**src/rtl/module_timer_lobby_pkg.sv**
```systemverilog
// Shared light-control definitions: timer state encoding and the default
// clock/timeout constants used by both the timer and the light FSM top level.
package pkg_luces;

  typedef enum logic [1:0] {
    T_IDLE  = 2'd0,
    T_COUNT = 2'd1,
    T_DONE  = 2'd2
  } timer_state_t;

  localparam int CLK_FREQ_HZ_DEF = 100_000_000;
  localparam int TIMEOUT_S_DEF   = 10;

endpackage : pkg_luces

```
**src/rtl/module_timer_lobby_prescaler.sv**
```systemverilog
// Free-running modulo-DIV counter; tick_o pulses for one cycle on the wrap
// from DIV-1 back to 0. A synchronous clear overrides the enable.
module module_prescaler #(
  parameter int DIV = 4
) (
  input  logic clk_i,
  input  logic rst_i,
  input  logic clr_i,
  input  logic en_i,
  output logic tick_o
);

  localparam int W = (DIV > 1) ? $clog2(DIV) : 1;
  localparam logic [W-1:0] LAST = W'(DIV - 1);

  logic [W-1:0] cnt_q, cnt_d;
  logic         wrap;

  assign wrap   = en_i && !clr_i && (cnt_q == LAST);
  assign tick_o = wrap;

  always_comb begin
    cnt_d = cnt_q;
    if (clr_i)      cnt_d = '0;
    else if (wrap)  cnt_d = '0;
    else if (en_i)  cnt_d = cnt_q + 1'b1;
  end

  // NOTE: sequential state uses non-blocking (<=) so every flop samples the
  // pre-edge values; blocking here would create order-dependent simulation.
  always_ff @(posedge clk_i or negedge rst_i) begin
    if (!rst_i) cnt_q <= '0;
    else        cnt_q <= cnt_d;
  end

endmodule : module_prescaler

```
**src/rtl/module_timer_lobby.sv**
```systemverilog
// Lobby-light hold timer: counts TIMEOUT_S seconds of the 1 s tick while en_i
// is held, then raises fin_o until en_i is released.
module module_timer_lobby
  import pkg_luces::*;
#(
  parameter int CLK_FREQ_HZ = CLK_FREQ_HZ_DEF,
  parameter int TIMEOUT_S   = TIMEOUT_S_DEF,
  parameter int SEC_W       = $clog2(TIMEOUT_S + 1)
) (
  input  logic             clk_i,
  input  logic             rst_i,
  input  logic             en_i,
  output logic             fin_o,
  output logic             busy_o,
  output logic [SEC_W-1:0] rem_o
);

  if (TIMEOUT_S < 1) begin : g_bad_timeout
    $error("module_timer_lobby: TIMEOUT_S must be >= 1");
  end
  if (CLK_FREQ_HZ < 2) begin : g_bad_freq
    $error("module_timer_lobby: CLK_FREQ_HZ must be >= 2");
  end

  localparam logic [SEC_W-1:0] REM_LOAD = SEC_W'(TIMEOUT_S);
  localparam logic [SEC_W-1:0] REM_ONE  = SEC_W'(1);

  timer_state_t     state_q, state_d;
  logic [SEC_W-1:0] rem_q, rem_d;
  logic             tick;
  logic             counting;

  assign counting = (state_q == T_COUNT);

  // Prescaler is held at zero outside T_COUNT and on an abort, so every
  // count starts a full second from edge 0.
  module_prescaler #(
    .DIV (CLK_FREQ_HZ)
  ) u_prescaler (
    .clk_i  (clk_i),
    .rst_i  (rst_i),
    .clr_i  (!counting || !en_i),
    .en_i   (counting),
    .tick_o (tick)
  );

  always_comb begin
    // NOTE: every variable gets a default before the case so no path leaves
    // it unassigned, which would otherwise infer a latch.
    state_d = state_q;
    rem_d   = rem_q;
    unique case (state_q)
      T_IDLE: begin
        rem_d = '0;
        if (en_i) begin
          state_d = T_COUNT;
          rem_d   = REM_LOAD;
        end
      end
      T_COUNT: begin
        if (!en_i) begin
          state_d = T_IDLE;
          rem_d   = '0;
        end else if (tick) begin
          if (rem_q <= REM_ONE) begin
            state_d = T_DONE;
            rem_d   = '0;
          end else begin
            rem_d = rem_q - 1'b1;
          end
        end
      end
      T_DONE: begin
        rem_d = '0;
        if (!en_i) state_d = T_IDLE;
      end
      default: begin
        state_d = T_IDLE;
        rem_d   = '0;
      end
    endcase
  end

  always_ff @(posedge clk_i or negedge rst_i) begin
    if (!rst_i) begin
      state_q <= T_IDLE;
      rem_q   <= '0;
    end else begin
      state_q <= state_d;
      rem_q   <= rem_d;
    end
  end

  assign fin_o  = (state_q == T_DONE);
  assign busy_o = counting;
  assign rem_o  = rem_q;

endmodule : module_timer_lobby

```
**config.mk**
```make
export PLATFORM = ihp-sg13g2
export DESIGN_NAME = module_timer_lobby
export DESIGN_NICKNAME = d
export VERILOG_FILES = /design/src/rtl/module_timer_lobby_pkg.sv /design/src/rtl/module_timer_lobby_prescaler.sv /design/src/rtl/module_timer_lobby.sv
export SDC_FILE = /design/constraint.sdc
export NUM_CORES = 1
export LEC_CHECK = 0
export ABC_AREA = 1
export BUFFER_PORTS_ARGS = -buffer_cell sg13g2_buf_2
export CELL_PAD_IN_SITES_DETAIL_PLACEMENT = 1
export CELL_PAD_IN_SITES_GLOBAL_PLACEMENT = 2
export CORE_ASPECT_RATIO = 1.2
export CORE_MARGIN = 18
export CORE_UTILIZATION = 41
export CTS_BUF_LIST = sg13g2_buf_4
export DETAILED_ROUTE_END_ITERATION = 8
export PLACE_DENSITY = 0.94
export SLEW_MARGIN = 20
export SYNTH_ARGS = -nofsm -noshare
export SYNTH_HDL_FRONTEND = slang
export SYNTH_SLANG_ARGS = --single-unit
```
**constraint.sdc**
```tcl
create_clock -name clk_i -period 2.1 [get_ports clk_i]
set_clock_uncertainty 0.1 [all_clocks]
set_input_delay 0.105 -clock clk_i [delete_from_list [all_inputs] [get_ports clk_i]]
set_output_delay 0.105 -clock clk_i [all_outputs]
set_load 0.005 [all_outputs]
```
== Word-level counts from Yosys, hierarchy flattened ==
Cells that the tools add are included.

* Bits in registers: 33

* Mux-type cells: 14
* Add/subtract/negate cells: 2
* Eq/ne operators: 7
* Order comparisons: 1
* Reductions and logical operators: 9

{| class="wikitable"
|+ Operator list
! operator !! number
|-
| 27-bit 2-to-1 mux || 3
|-
| 27-bit by 1-bit adder with 27-bit output, second input constant || 1
|-
| 27-bit equality test, second input constant || 1
|-
| 4-bit 2-to-1 mux || 4
|-
| 2-bit 2-to-1 mux || 5
|-
| 4-bit case mux with 2 select lines || 1
|-
| 2-bit case mux with 3 select lines || 1
|-
| 4-bit by 1-bit <= comparator with 1-bit output, second input constant || 1
|-
| 2-bit != test, second input constant || 2
|-
| 4-bit AND reduction || 1
|-
| 4-bit by 1-bit subtractor with 4-bit output, second input constant || 1
|-
| 1-bit logical NOT || 3
|-
| 3-bit by 2-bit != test with 1-bit output, second input constant || 1
|-
| 3-bit != test, second input constant || 1
|-
| 3-bit nonzero test || 1
|-
| 2-bit by 1-bit equality test with 1-bit output, second input constant || 1
|-
| 2-bit equality test, second input constant || 1
|-
| 1-bit logical AND || 2
|-
| 2-bit logical NOT || 1
|-
| 1-bit logical OR || 1
|}

== Depth between registers and ports, before layout ==
Gate-level depths: netlist (run 1).

* Depth after elaboration: 9
* Mapped depth: 13
* Depth with buffers taken out: 13

== By module ==
Synthesis (run 1) repeated with hierarchy kept, for this count alone.

* Cells, all modules: 215
* Area total of the unflattened synthesis: 3140.7 µm²

{| class="wikitable"
|+ By module, submodules not included
! module !! times used !! area an instance (µm²) !! cells an instance !! seq. area each (µm²)
|-
| module_prescaler || 1 || 2525.6 || 170 || 1322.7
|-
| module_timer_lobby || 1 || 615.1 || 45 || 293.9
|}

== Least setup slack after synthesis (run 1) ==
OpenSTA, ideal clock, no wires.

* Path kind: flip-flop to flip-flop
* From: register u_prescaler.cnt_q[0]
* To: register u_prescaler.cnt_q[26]
* Setup slack: 0.467 ns
* Stages on the path, launching flop included: 12
* Data arrival time: 1.414 ns
* Period minus slack after synthesis: 1.633 ns
* Required time: 1.881 ns
* Cell sequence: dfrbpq_1 nand2_2 nor3_2 nand4_1 nor3_2 nand3_1 nor3_2 nand3_1 nor3_2 nand2_2 nand2_2 nor2b_2

* Cells in the longest elaborated chain, start to end: 4
* Elaborated cells on any way between the ends: 7
* Classes of those cells: add/sub: 1; eq/ne: 1; mux: 3; reduce/logical: 2

{| class="wikitable"
|+ RTL lines
! what !! line !! RTL
|-
| start, declared || module_timer_lobby_prescaler.sv:16 || <nowiki>logic [W-1:0] cnt_q, cnt_d;</nowiki>
|-
| start signal, assigned || module_timer_lobby_prescaler.sv:33 || <nowiki>else cnt_q <= cnt_d;</nowiki>
|-
| 27-bit by 1-bit adder with 27-bit output / 27-bit equality test (equally long branches) || module_timer_lobby_prescaler.sv:26, module_timer_lobby_prescaler.sv:19 ||
|-
| 27-bit 2-to-1 mux / 1-bit logical AND (equally long branches) || module_timer_lobby_prescaler.sv:26, module_timer_lobby_prescaler.sv:19 ||
|-
| 27-bit 2-to-1 mux (*) || module_timer_lobby_prescaler.sv:25 || <nowiki>else if (wrap) cnt_d = '0;</nowiki>
|-
| 27-bit 2-to-1 mux (*) || module_timer_lobby_prescaler.sv:24 || <nowiki>if (clr_i) cnt_d = '0;</nowiki>
|-
| net u_prescaler.cnt_d[26] || module_timer_lobby_prescaler.sv:16 ||
|}

The timed path passes the listed nets; every way through them passes the cells marked *. The select of a mux whose other input is x is not followed.
A chain may end at the register's enable or synchronous reset.

== Worst setup path after layout (run 1) ==
Ends and elaborated chain as after synthesis.

==> results of run 1 <==
timing repair:
action	in CTS	in global routing
hold endpoints to repair	6	0
setup endpoints to repair	0	4
setup buffers	0	2
hold buffers	2	0
worst max-delay path, stage by stage (launching register included):
cell and delay [ns]:
dfrbpq_1 0.21, nand2_2 0.08, nor3_2 0.12, nand4_1 0.14
buf_2 0.12, nor3_2 0.13, nand3_1 0.16, nor3_2 0.18
nand3_1 0.18, nor3_2 0.18, nand2_2 0.09, nand2_2 0.04
nor2b_2 0.09
worst paths after layout:
check | end | cells past startpoint
hold reg to reg | u_prescaler.cnt_q[0] | 1
min in group asynchronous | u_prescaler.cnt_q[18] | 2
hold / removal | u_prescaler.cnt_q[0] | 1
setup reg to reg | u_prescaler.cnt_q[26] | 12
max in group asynchronous | u_prescaler.cnt_q[26] | 4
setup / recovery | u_prescaler.cnt_q[26] | 12
sequential cells by signal, summed over array words and instances (netlist names):
register	cells
u_prescaler.cnt_q	27
rem_o	4
state_q	2
metrics by stage:
step	hold slack [ns]	setup WS [ns]	power [uW]
final	0.1898	0.1589	1439
after global placement	0.1697	0.2615	1115
after global routing	0.2211	-0.01557	1509
after CTS	0.1972	0.1055	1453
after floorplan	0.09977	0.4665	1044
after detailed placement	0.1841	0.1424	1125
layer usage:
layer   up-vias  wire length (um)
Metal2      583              2929
Metal5        -                 0
Metal3        8              1867
Metal4        0                54
Metal1      683                 -
synthesized netlist by cell type, drive strengths merged:
library cell,number,area share (%)
nor4,3,1.1
o21ai,6,1.9
nand3,7,2.2
nand2,24,6.5
buf,2,0.51
nand3b,1,0.44
a21oi,3,0.95
nor2b,6,2.2
nand4,2,0.76
and3,1,0.44
nor2,39,10
a22oi,1,0.38
dfrbpq,33,56
and2,3,0.95
inv,24,4.7
nor3,29,10
xnor2,1,0.51
report_power, final:
group	switching, uW	internal [uW]
registers	23.8	917
logic	110	61.1
clock network	160	167
cell type report:
class	count	area (sq um)	share of cell area [%]
Multi-Input combinational cell	126	1103	34.53
Inverter	24	134.3	4.202
Clock inverter	7	38.10	1.193
Sequential cell	33	1617	50.60
Timing Repair Buffer	19	172.4	5.395
Clock buffer	9	130.6	4.089
kinds of logic after synthesis:
family / Yosys count
AND/OR/NAND/NOR: 115
flip-flops: 33
XOR/XNOR: 1
AO/OA/AOI/OAI: 10
buffers and inverters: 26
==> impl_metrics.csv, run 1 <==
group,metric,value,unit
status,run_status,"finished, final reports clean",
global_routing,grt_util_metal4,0,%
timing,max_freq,515.2,MHz
finish,n_antenna_cell,0,
yosys,muxShareOfSynthArea,0,%
global_routing,wire_length_of_the_first_global_routing_pass,8395,um
floorplanning,die_width,112.4,um
timing,final.period_utilization,92.43,%
clock_network,clock_sinks,33,
power,leakage,0.2169,uW
finish,fillCellCount,504,
worst_setup_path,timing.critical_path.from,"u_prescaler.cnt_q[0]",
placed_design,placed_cell_area,2977,sq um
worst_setup_path,setup.worst_path.end_class,"flip-flop",
yosys,ys_seq_area_share,56.36,%
flow_run,drv.max_cap_violation_count,0,
global_routing,grt_antenna_before_repair,0,
yosys,gate_count_of_the_mapped_netlist,185,
timing,finalHoldViolCount,0,
worst_hold_path,min-delay-path-class,"flip-flop to flip-flop",
worst_setup_path,worstPathArrival,1.94,ns
finish,final_nets,216,
worst_setup_path,timing.rr.start,"u_prescaler.cnt_q[0]",
clock_network,clockBufferDepth,2,
timing,setup_viol,0,
route,wl,4850,um
finish,final_layout_size_suffix_gt1_share,13.76,%
yosys,postSynthAreaPerCell,15.51,sq um
finish,postLayoutCellArea,3195,sq um
placed_design,dp.cells,198,
timing,fanout_violations,0,
power,ir_worst_vdd,0.004515,V
yosys,synth_xor_xnor_area_share,0.5060,%
finish,area_growth,11.39,%
power,power-per-cell-area,450.2,nW/um^2
worst_setup_path,critPathRequiredTime,2.10,ns
global_routing,grt_usage,5.368,%
floorplanning,die_height,127.6,um
route,post_drt_wl_per_cell,22.25,um
clock_network,clkSlewWorstSetupHoldPaths,0.04,ns
global_routing,grt_use_metal2,15.07,%
floorplanning,boundaryPins,9,
floorplanning,taps,0,
clock_network,clock_buffers_created_by_tritoncts,9,
global_routing,use_metal3,7.410,%
route,route.antenna.remaining_nets,0,
yosys,yosysWarnings,1,
worst_setup_path,ff2ff_setup_slack,0.16,ns
worst_setup_path,setup.worst_path.class,"flip-flop to flip-flop",
placed_design,place_congestion,0.4519,
route,drc,0,
timing,final.min_clock_period,1.941,ns
finish,instances_no_fill,218,
yosys,synth_simple_gate_area_share,34.73,%
floorplanning,floorplan.initialDensity,41.69,%
finish,mostFrequentLayoutCells,"nor2_1, dfrbpq_1, inv_1",
timing,setup_total_negative_slack,0,ns
clock_network,cts.htree.levels,3,
floorplanning,die_area,14340,sq um
global_routing,grt_max_degree,9,
route,detailroute.via_count,1274,
route,drt_first_iter_violations,70,
clock_network,cts_tree,"built",
route,routed_via_density,5.844,
yosys,synthDistinctLibCells,22,
global_routing,globalRoute.busiestLayer,"Metal2",
yosys,synth_comb_area_leader,"simple AND/OR/NAND/NOR gates",
worst_setup_path,worst_setup_path_start_kind,"flip-flop",
worst_hold_path,min-delay-start,"u_prescaler.cnt_q[0]",
yosys,synth-compound-area-share,3.225,%
yosys,synth_seq_cells,33,
finish,finish.utilization,46.44,%
clock_network,cts.root.buffer_cell,"buf_4",
yosys,syn_area,2869,sq um
placed_design,total_half_perimeter_wirelength_after_legalization_and_detailed_placement,3572,um
route,number_of_detailed_routing_iterations_run_before_antenna_repair,4,
worst_setup_path,worst-path-max-fanout,4,
global_routing,global_route.overflow_total,0,
clock_network,post_cts_resize_count,0,
timing,maxSlewHeadroom,88.94,%
floorplanning,fp.coreArea,6880,sq um
timing,tightest_slew,0.2773,ns
placed_design,port_buffers,8,
global_routing,vias_in_the_first_global_route,1388,
clock_network,worstSkewPairLatency,0.22,ns
floorplanning,fp-row-count,24,
timing,slew_viol_final,0,
finish,commonest_non_fill_non_tap_cell_in_the_layout,"nor2_1",
yosys,synth_fp_nets,188,
Note: power is estimated with default switching activity, not from simulation.
==> run 2, diff against run 1 <==
--- a/config.mk
+++ b/config.mk
@@ -5,13 +5,12 @@
 export SDC_FILE = /design/constraint.sdc
 export NUM_CORES = 1
 export LEC_CHECK = 0
-export ABC_AREA = 1
 export BUFFER_PORTS_ARGS = -buffer_cell sg13g2_buf_2
 export CELL_PAD_IN_SITES_DETAIL_PLACEMENT = 1
 export CELL_PAD_IN_SITES_GLOBAL_PLACEMENT = 2
 export CORE_ASPECT_RATIO = 1.2
 export CORE_MARGIN = 18
-export CORE_UTILIZATION = 41
+export CORE_UTILIZATION = 43
 export CTS_BUF_LIST = sg13g2_buf_4
 export DETAILED_ROUTE_END_ITERATION = 8
 export PLACE_DENSITY = 0.94
==> impl_metrics.csv, run 2 <==
group,metric,value,unit
finish,multi_input_area,1281,sq um
power,ir_worst_vdd,0.002344,V
timing,final.period_utilization,77.06,%
status,run_status,"finished, final reports clean",
floorplanning,die_area,14290,sq um
yosys,yosysWarnings,1,
placed_design,placed_cell_area,3086,sq um
timing,fanout_violations,0,
timing,max_freq,617.9,MHz
floorplanning,boundaryPins,9,
clock_network,post_cts_resize_count,0,
finish,mostFrequentLayoutCells,"dfrbpq_1, nor2_1, inv_1",
placed_design,place_congestion,0.4778,
worst_setup_path,worstPathArrival,1.63,ns
floorplanning,taps,0,
power,leakage,0.1986,uW
global_routing,grt_antenna_before_repair,0,
clock_network,cts_post_setup_buffers_inserted,0,
finish,area_growth,9.818,%
yosys,synthMostInstantiatedCell,"dfrbpq_1",
clock_network,cts_tree,"built",
timing,setup_viol,0,
floorplanning,fp-row-count,23,
yosys,synth_ff_type,"dfrbpq_1",
worst_setup_path,worst-path-max-fanout,7,
worst_hold_path,min-delay-path-class,"flip-flop to flip-flop",
timing,finalHoldViolCount,0,
finish,commonest_non_fill_non_tap_cell_in_the_layout,"dfrbpq_1",
timing,slew_viol_final,0,
yosys,yosys-top-cells-count,"dfrbpq_1, nor2_1, xor2_1",
worst_setup_path,worst_setup_path_start_kind,"flip-flop",
route,detailroute.via_count,1278,
yosys,ys_seq_area_share,54.00,%
yosys,yosys.area.top_type_share,54.00,%
finish,postLayoutCellArea,3288,sq um
route,number_of_detailed_routing_iterations_run_before_antenna_repair,4,
route,post_drt_wl_per_cell,25.01,um
finish,fillCellCount,451,
worst_setup_path,critPathRequiredTime,2.11,ns
global_routing,wire_length_of_the_first_global_routing_pass,8373,um
floorplanning,fp.coreArea,6594,sq um
clock_network,worstSkewPairLatency,0.22,ns
clock_network,cts.root.buffer_cell,"buf_4",
clock_network,clkSlewWorstSetupHoldPaths,0.04,ns
yosys,postSynthAreaPerCell,17.82,sq um
floorplanning,die_width,112.2,um
worst_setup_path,setup.worst_path.end_class,"flip-flop",
floorplanning,die_height,127.4,um
finish,largest_register_by_flop_count,"u_prescaler.cnt_q",
timing,tightest_slew,0.2874,ns
placed_design,port_buffers,8,
route,drt_first_iter_violations,94,
finish,final_layout_size_suffix_gt1_share,11.00,%
finish,finish.utilization,49.86,%
placed_design,total_half_perimeter_wirelength_after_legalization_and_detailed_placement,3650,um
finish,n_antenna_cell,0,
clock_network,clock_buffers_created_by_tritoncts,9,
timing,maxSlewHeadroom,88.54,%
route,drc,0,
yosys,syn_area,2994,sq um
global_routing,grt_max_degree,9,
yosys,synthDistinctLibCells,26,
timing,rsz0062_at_grt,"no",
finish,largest_register_ff_count,27,
yosys,synth_seq_cells,33,
clock_network,clockBufferDepth,2,
yosys,synth_fp_nets,171,
clock_network,cts.htree.levels,3,
worst_setup_path,setup.worst_path.class,"flip-flop to flip-flop",
floorplanning,floorplan.initialDensity,45.40,%
timing,postLayoutSetupSlackWorst,0.4816,ns
route,route.antenna.remaining_nets,0,
flow_run,drv.max_cap_violation_count,0,
route,wl,5001,um
placed_design,detailedPlace.worstSlack,0.4904,ns
global_routing,vias_in_the_first_global_route,1325,
power,power-per-cell-area,374.6,nW/um^2
route,routed_via_density,6.390,
finish,final_nets,198,
global_routing,global_route.overflow_total,0,
timing,setup_total_negative_slack,0,ns
yosys,gate_count_of_the_mapped_netlist,168,
clock_network,clock_sinks,33,
finish,sequential_cell_area,1617,sq um
global_routing,grt_usage,5.383,%
yosys,main_area_contributors_after_synthesis,"dfrbpq_1, nor2_1, xor2_1, xnor2_1, nand4_1",
yosys,yosys.area.top_type,"dfrbpq_1",
timing,final.min_clock_period,1.618,ns
==> run 2: cell count changes after synthesis, sizes merged, moves of 9 or more <==
cell | before | now
nor2 | 39 | 30
nand2 | 24 | 11
xor2 | 0 | 13
nor3 | 29 | 4
nand4 | 2 | 11
xnor2 | 1 | 11
inv | 24 | 8
==> run 2: kinds of logic after synthesis <==
| kind of cell | after synthesis | synth area share [%] |
|---|---|---|
| compound gates | 7 | 2.121 |
| mux | 1 | 0.6667 |
| flops | 33 | 54.00 |
| buf+inv | 12 | 3.212 |
| simple gates | 91 | 28.36 |
| xor+xnor | 24 | 11.64 |
==> run 2: power by group <==
group / switching [uW] / internal (uW)
Combinational: 25.9 / 14.0
Sequential: 5.10 / 855
Clock: 164 / 167
==> run 2: path summary, 6_finish.rpt <==
check,from,end,slack [ns],depth (start not counted)
setup / recovery,u_prescaler.cnt_q[3],rem_o[2],0.48,6
hold / removal,u_prescaler.cnt_q[18],u_prescaler.cnt_q[18],0.20,2
setup reg to reg,u_prescaler.cnt_q[3],rem_o[2],0.48,6
hold reg to reg,u_prescaler.cnt_q[18],u_prescaler.cnt_q[18],0.20,2
max in group asynchronous,rst_i,u_prescaler.cnt_q[2],1.23,3
min in group asynchronous,rst_i,u_prescaler.cnt_q[12],0.37,2
==> run 2: metal layers <==
metal   wire [um]  up-vias  part of all wire (%)  global-route usage [%]
Metal1          -      655                     -                       -
Metal2       3010      607                    60                   15.18
Metal3       1923       16                    38                   7.354
Metal4         67        0                   1.3                       0
Metal5          0        -                     0                       0
==> run 2: per-stage QoR <==
stage / hold WS, ns / power (uW) / cells
4_1_cts: 0.0008243 / 1240 / 199
3_5_place_dp: 0.1877 / 908.2 / 182
3_3_place_gp: 0.1805 / 906.7 / 182
6_report: 0.1972 / 1232 / 200
5_1_grt: 0.2217 / 1279 / 200
2_1_floorplan: 0.09547 / 889.5 / 168
==> run 2: timing repair <==
action | 4_1_cts | 5_1_grt
hold endpoints to repair | 1 | 2
hold buffers | 1 | 1
endpoints found under the setup margin | 0 | 0
==> run 2: area by class of cell <==
| class | instances | area share [%] |
|---|---|---|
| sequential | 33 | 49.17 |
| multi-input combinational | 123 | 38.96 |
| timing repair buffer | 20 | 5.408 |
| clock buffer | 9 | 3.974 |
| inverter | 8 | 1.325 |
| clock inverter | 7 | 1.159 |
==> run 2: critical path, stage by stage (launching register included) <==
cell and delay, ns:
dfrbpq_1 0.23, nand4_1 0.30, nor4_2 0.22, nand4_1 0.17, buf_1 0.17, nor3_2 0.11, mux2_2 0.20
==> run 3, diff against run 2 <==
==> constraint.sdc (replaced) <==
create_clock -name clk_i -period 1.55 [get_ports clk_i]
set_clock_uncertainty 0.1 [all_clocks]
set_input_delay 0.0775 -clock clk_i [delete_from_list [all_inputs] [get_ports clk_i]]
set_output_delay 0.0775 -clock clk_i [all_outputs]
set_load 0.005 [all_outputs]
==> impl_metrics.csv, run 3 (same netlist as run 2, synthesis figures left out) <==
group,metric,value,unit
clock_network,clock_sinks,33,
route,route.antenna.remaining_nets,0,
global_routing,grt_antenna_before_repair,0,
worst_setup_path,critical_path.slowest_cell,"dfrbpq_1",
worst_hold_path,min-delay-path-class,"flip-flop to flip-flop",
flow_run,drv.max_cap_violation_count,0,
floorplanning,die_area,14290,sq um
floorplanning,die_height,127.4,um
floorplanning,die_width,112.2,um
clock_network,cts.root.buffer_cell,"buf_4",
global_routing,global_route.overflow_total,0,
route,routed_via_density,6.072,
timing,setup_total_negative_slack,0,ns
route,wl,4897,um
finish,final_layout_size_suffix_gt1_share,12.56,%
timing,setup_viol,0,
worst_setup_path,timing.critical_path.from,"u_prescaler.cnt_q[23]",
placed_design,port_buffers,8,
clock_network,clock_buffers_created_by_tritoncts,9,
clock_network,cts.htree.levels,3,
floorplanning,fp.coreArea,6594,sq um
global_routing,wire_length_of_the_first_global_routing_pass,8402,um
route,drt_first_iter_violations,66,
worst_setup_path,ff2ff_setup_slack,0.10,ns
finish,commonest_non_fill_non_tap_cell_in_the_layout,"dfrbpq_1",
finish,fillCellCount,447,
worst_setup_path,path_cells,"nand4_1, nor4_1, nand4_1, buf_2, nor3_2, mux2_2",
finish,multi_input_area,1292,sq um
floorplanning,taps,0,
power,power-per-cell-area,495.1,nW/um^2
finish,finish.utilization,50.88,%
worst_setup_path,setup.worst_path.end_class,"flip-flop",
placed_design,place_congestion,0.4759,
finish,instances_no_fill,207,
worst_setup_path,worst-path-max-fanout,8,
placed_design,dp.cells,185,
worst_hold_path,min-delay-start,"u_prescaler.cnt_q[18]",
timing,maxSlewHeadroom,90.48,%
status,run_status,"finished, final reports clean",
finish,area_growth,12.06,%
clock_network,clkSlewWorstSetupHoldPaths,0.04,ns
floorplanning,boundaryPins,9,
finish,largest_register_by_flop_count,"u_prescaler.cnt_q",
worst_setup_path,worst_r2r_endpoint,"rem_o[2]",
global_routing,vias_in_the_first_global_route,1327,
timing,fanout_violations,0,
route,drc,0,
power,fin_total_pwr,1661,uW
worst_setup_path,cpMostUsedCell,"nand4_1",
power,leakage,0.1937,uW
worst_hold_path,hold_path_depth,2,
worst_setup_path,timing.rr.start,"u_prescaler.cnt_q[23]",
worst_hold_path,min_to,"u_prescaler.cnt_q[18]",
timing,slew_viol_final,0,
global_routing,grt_max_degree,9,
route,number_of_detailed_routing_iterations_run_before_antenna_repair,4,
placed_design,total_half_perimeter_wirelength_after_legalization_and_detailed_placement,3569,um
timing,rsz0062_at_grt,"no",
worst_setup_path,timing.critical_path.buf_inv,1,
finish,sequential_cell_area,1617,sq um
global_routing,grt_usage,5.339,%
timing,tightest_slew,0.2388,ns
finish,n_antenna_cell,0,
worst_setup_path,number_of_cells_on_the_worst_reg_to_reg_path,6,
power,ir_worst_vdd,0.002304,V
clock_network,worstSkewPairLatency,0.22,ns
timing,max_freq,691.8,MHz
timing,finalHoldViolCount,0,
timing,final.period_utilization,93.26,%
floorplanning,fp-row-count,23,
worst_setup_path,critPathRequiredTime,1.56,ns
route,detailroute.via_count,1257,
worst_setup_path,critical_path.max_stage_delay,0.21,ns
worst_setup_path,worst_path_dominant_cell_family,"simple AND/OR/NAND/NOR gates",
finish,largest_register_ff_count,27,
worst_setup_path,setup.worst_path.class,"flip-flop to flip-flop",
timing,final.min_clock_period,1.446,ns
clock_network,cts_tree,"built",
floorplanning,floorplan.initialDensity,45.40,%
finish,final_nets,205,
finish,mostFrequentLayoutCells,"dfrbpq_1, nor2_1, inv_1",
route,post_drt_wl_per_cell,23.66,um
worst_setup_path,worst_setup_path_start_kind,"flip-flop",
clock_network,clockBufferDepth,2,
worst_setup_path,worstPathArrival,1.45,ns
[run 3: power by group]
group	total, uW	internal (uW)	switching, uW
clock network	440	226	214
logic	54.0	19.4	34.5
registers	1170	1160	7.52
[run 3: per-stage QoR]
stage | instance area [sq um] | hold WS [ns] | setup slack (ns)
after CTS | 3309 | 0.2048 | 0.02672
final | 3355 | 0.2007 | 0.1044
after floorplan | 2994 | 0.06797 | 0.08345
after global placement | 3108 | 0.1561 | 0.1021
after global routing | 3355 | 0.2327 | 0.02307
after detailed placement | 3108 | 0.1650 | 0.04387
[run 3: worst reg2reg max path: cells and delay by family (launching register included)]
family                 cells  stage delay [ns]
DFF                        1             0.21
muxes                      1             0.20
buffers and inverters      1             0.16
and+or+nand+nor            4             0.67
[run 3: cell type report]
class	count	share of cell area (%)
inverter	8	1.298
multi-input combinational	123	38.51
clock buffer	9	3.894
timing repair buffer	27	6.977
clock inverter	7	1.136
sequential	33	48.19
[run 3: worst max-delay path by stage]
| stage | end | slack, ns | cells after the start |
|---|---|---|---|
| floorplan | rem_o[2] | 0.08 | 6 |
| finish | rem_o[2] | 0.10 | 6 |
| global placement | u_prescaler.cnt_q[18] | 0.10 | 5 |
| global route | u_prescaler.cnt_q[22] | 0.02 | 7 |
| CTS | rem_o[2] | 0.03 | 6 |
| detailed placement | u_prescaler.cnt_q[18] | 0.04 | 5 |
[run 3: timing repair]
item                                    CTS  global route
endpoints found under the setup margin    0            20
setup buffers                             0             4
hold buffers                              2             0
resized for setup                         0             2
hold endpoints to repair                  5             0
[run 3: per-layer routing]
metal	vias to the layer above	global-route usage, %	routed length, um
Metal1	666	-	-
Metal2	575	14.85	2866
Metal3	16	7.455	1932
Metal4	0	0	98
Metal5	-	0	0
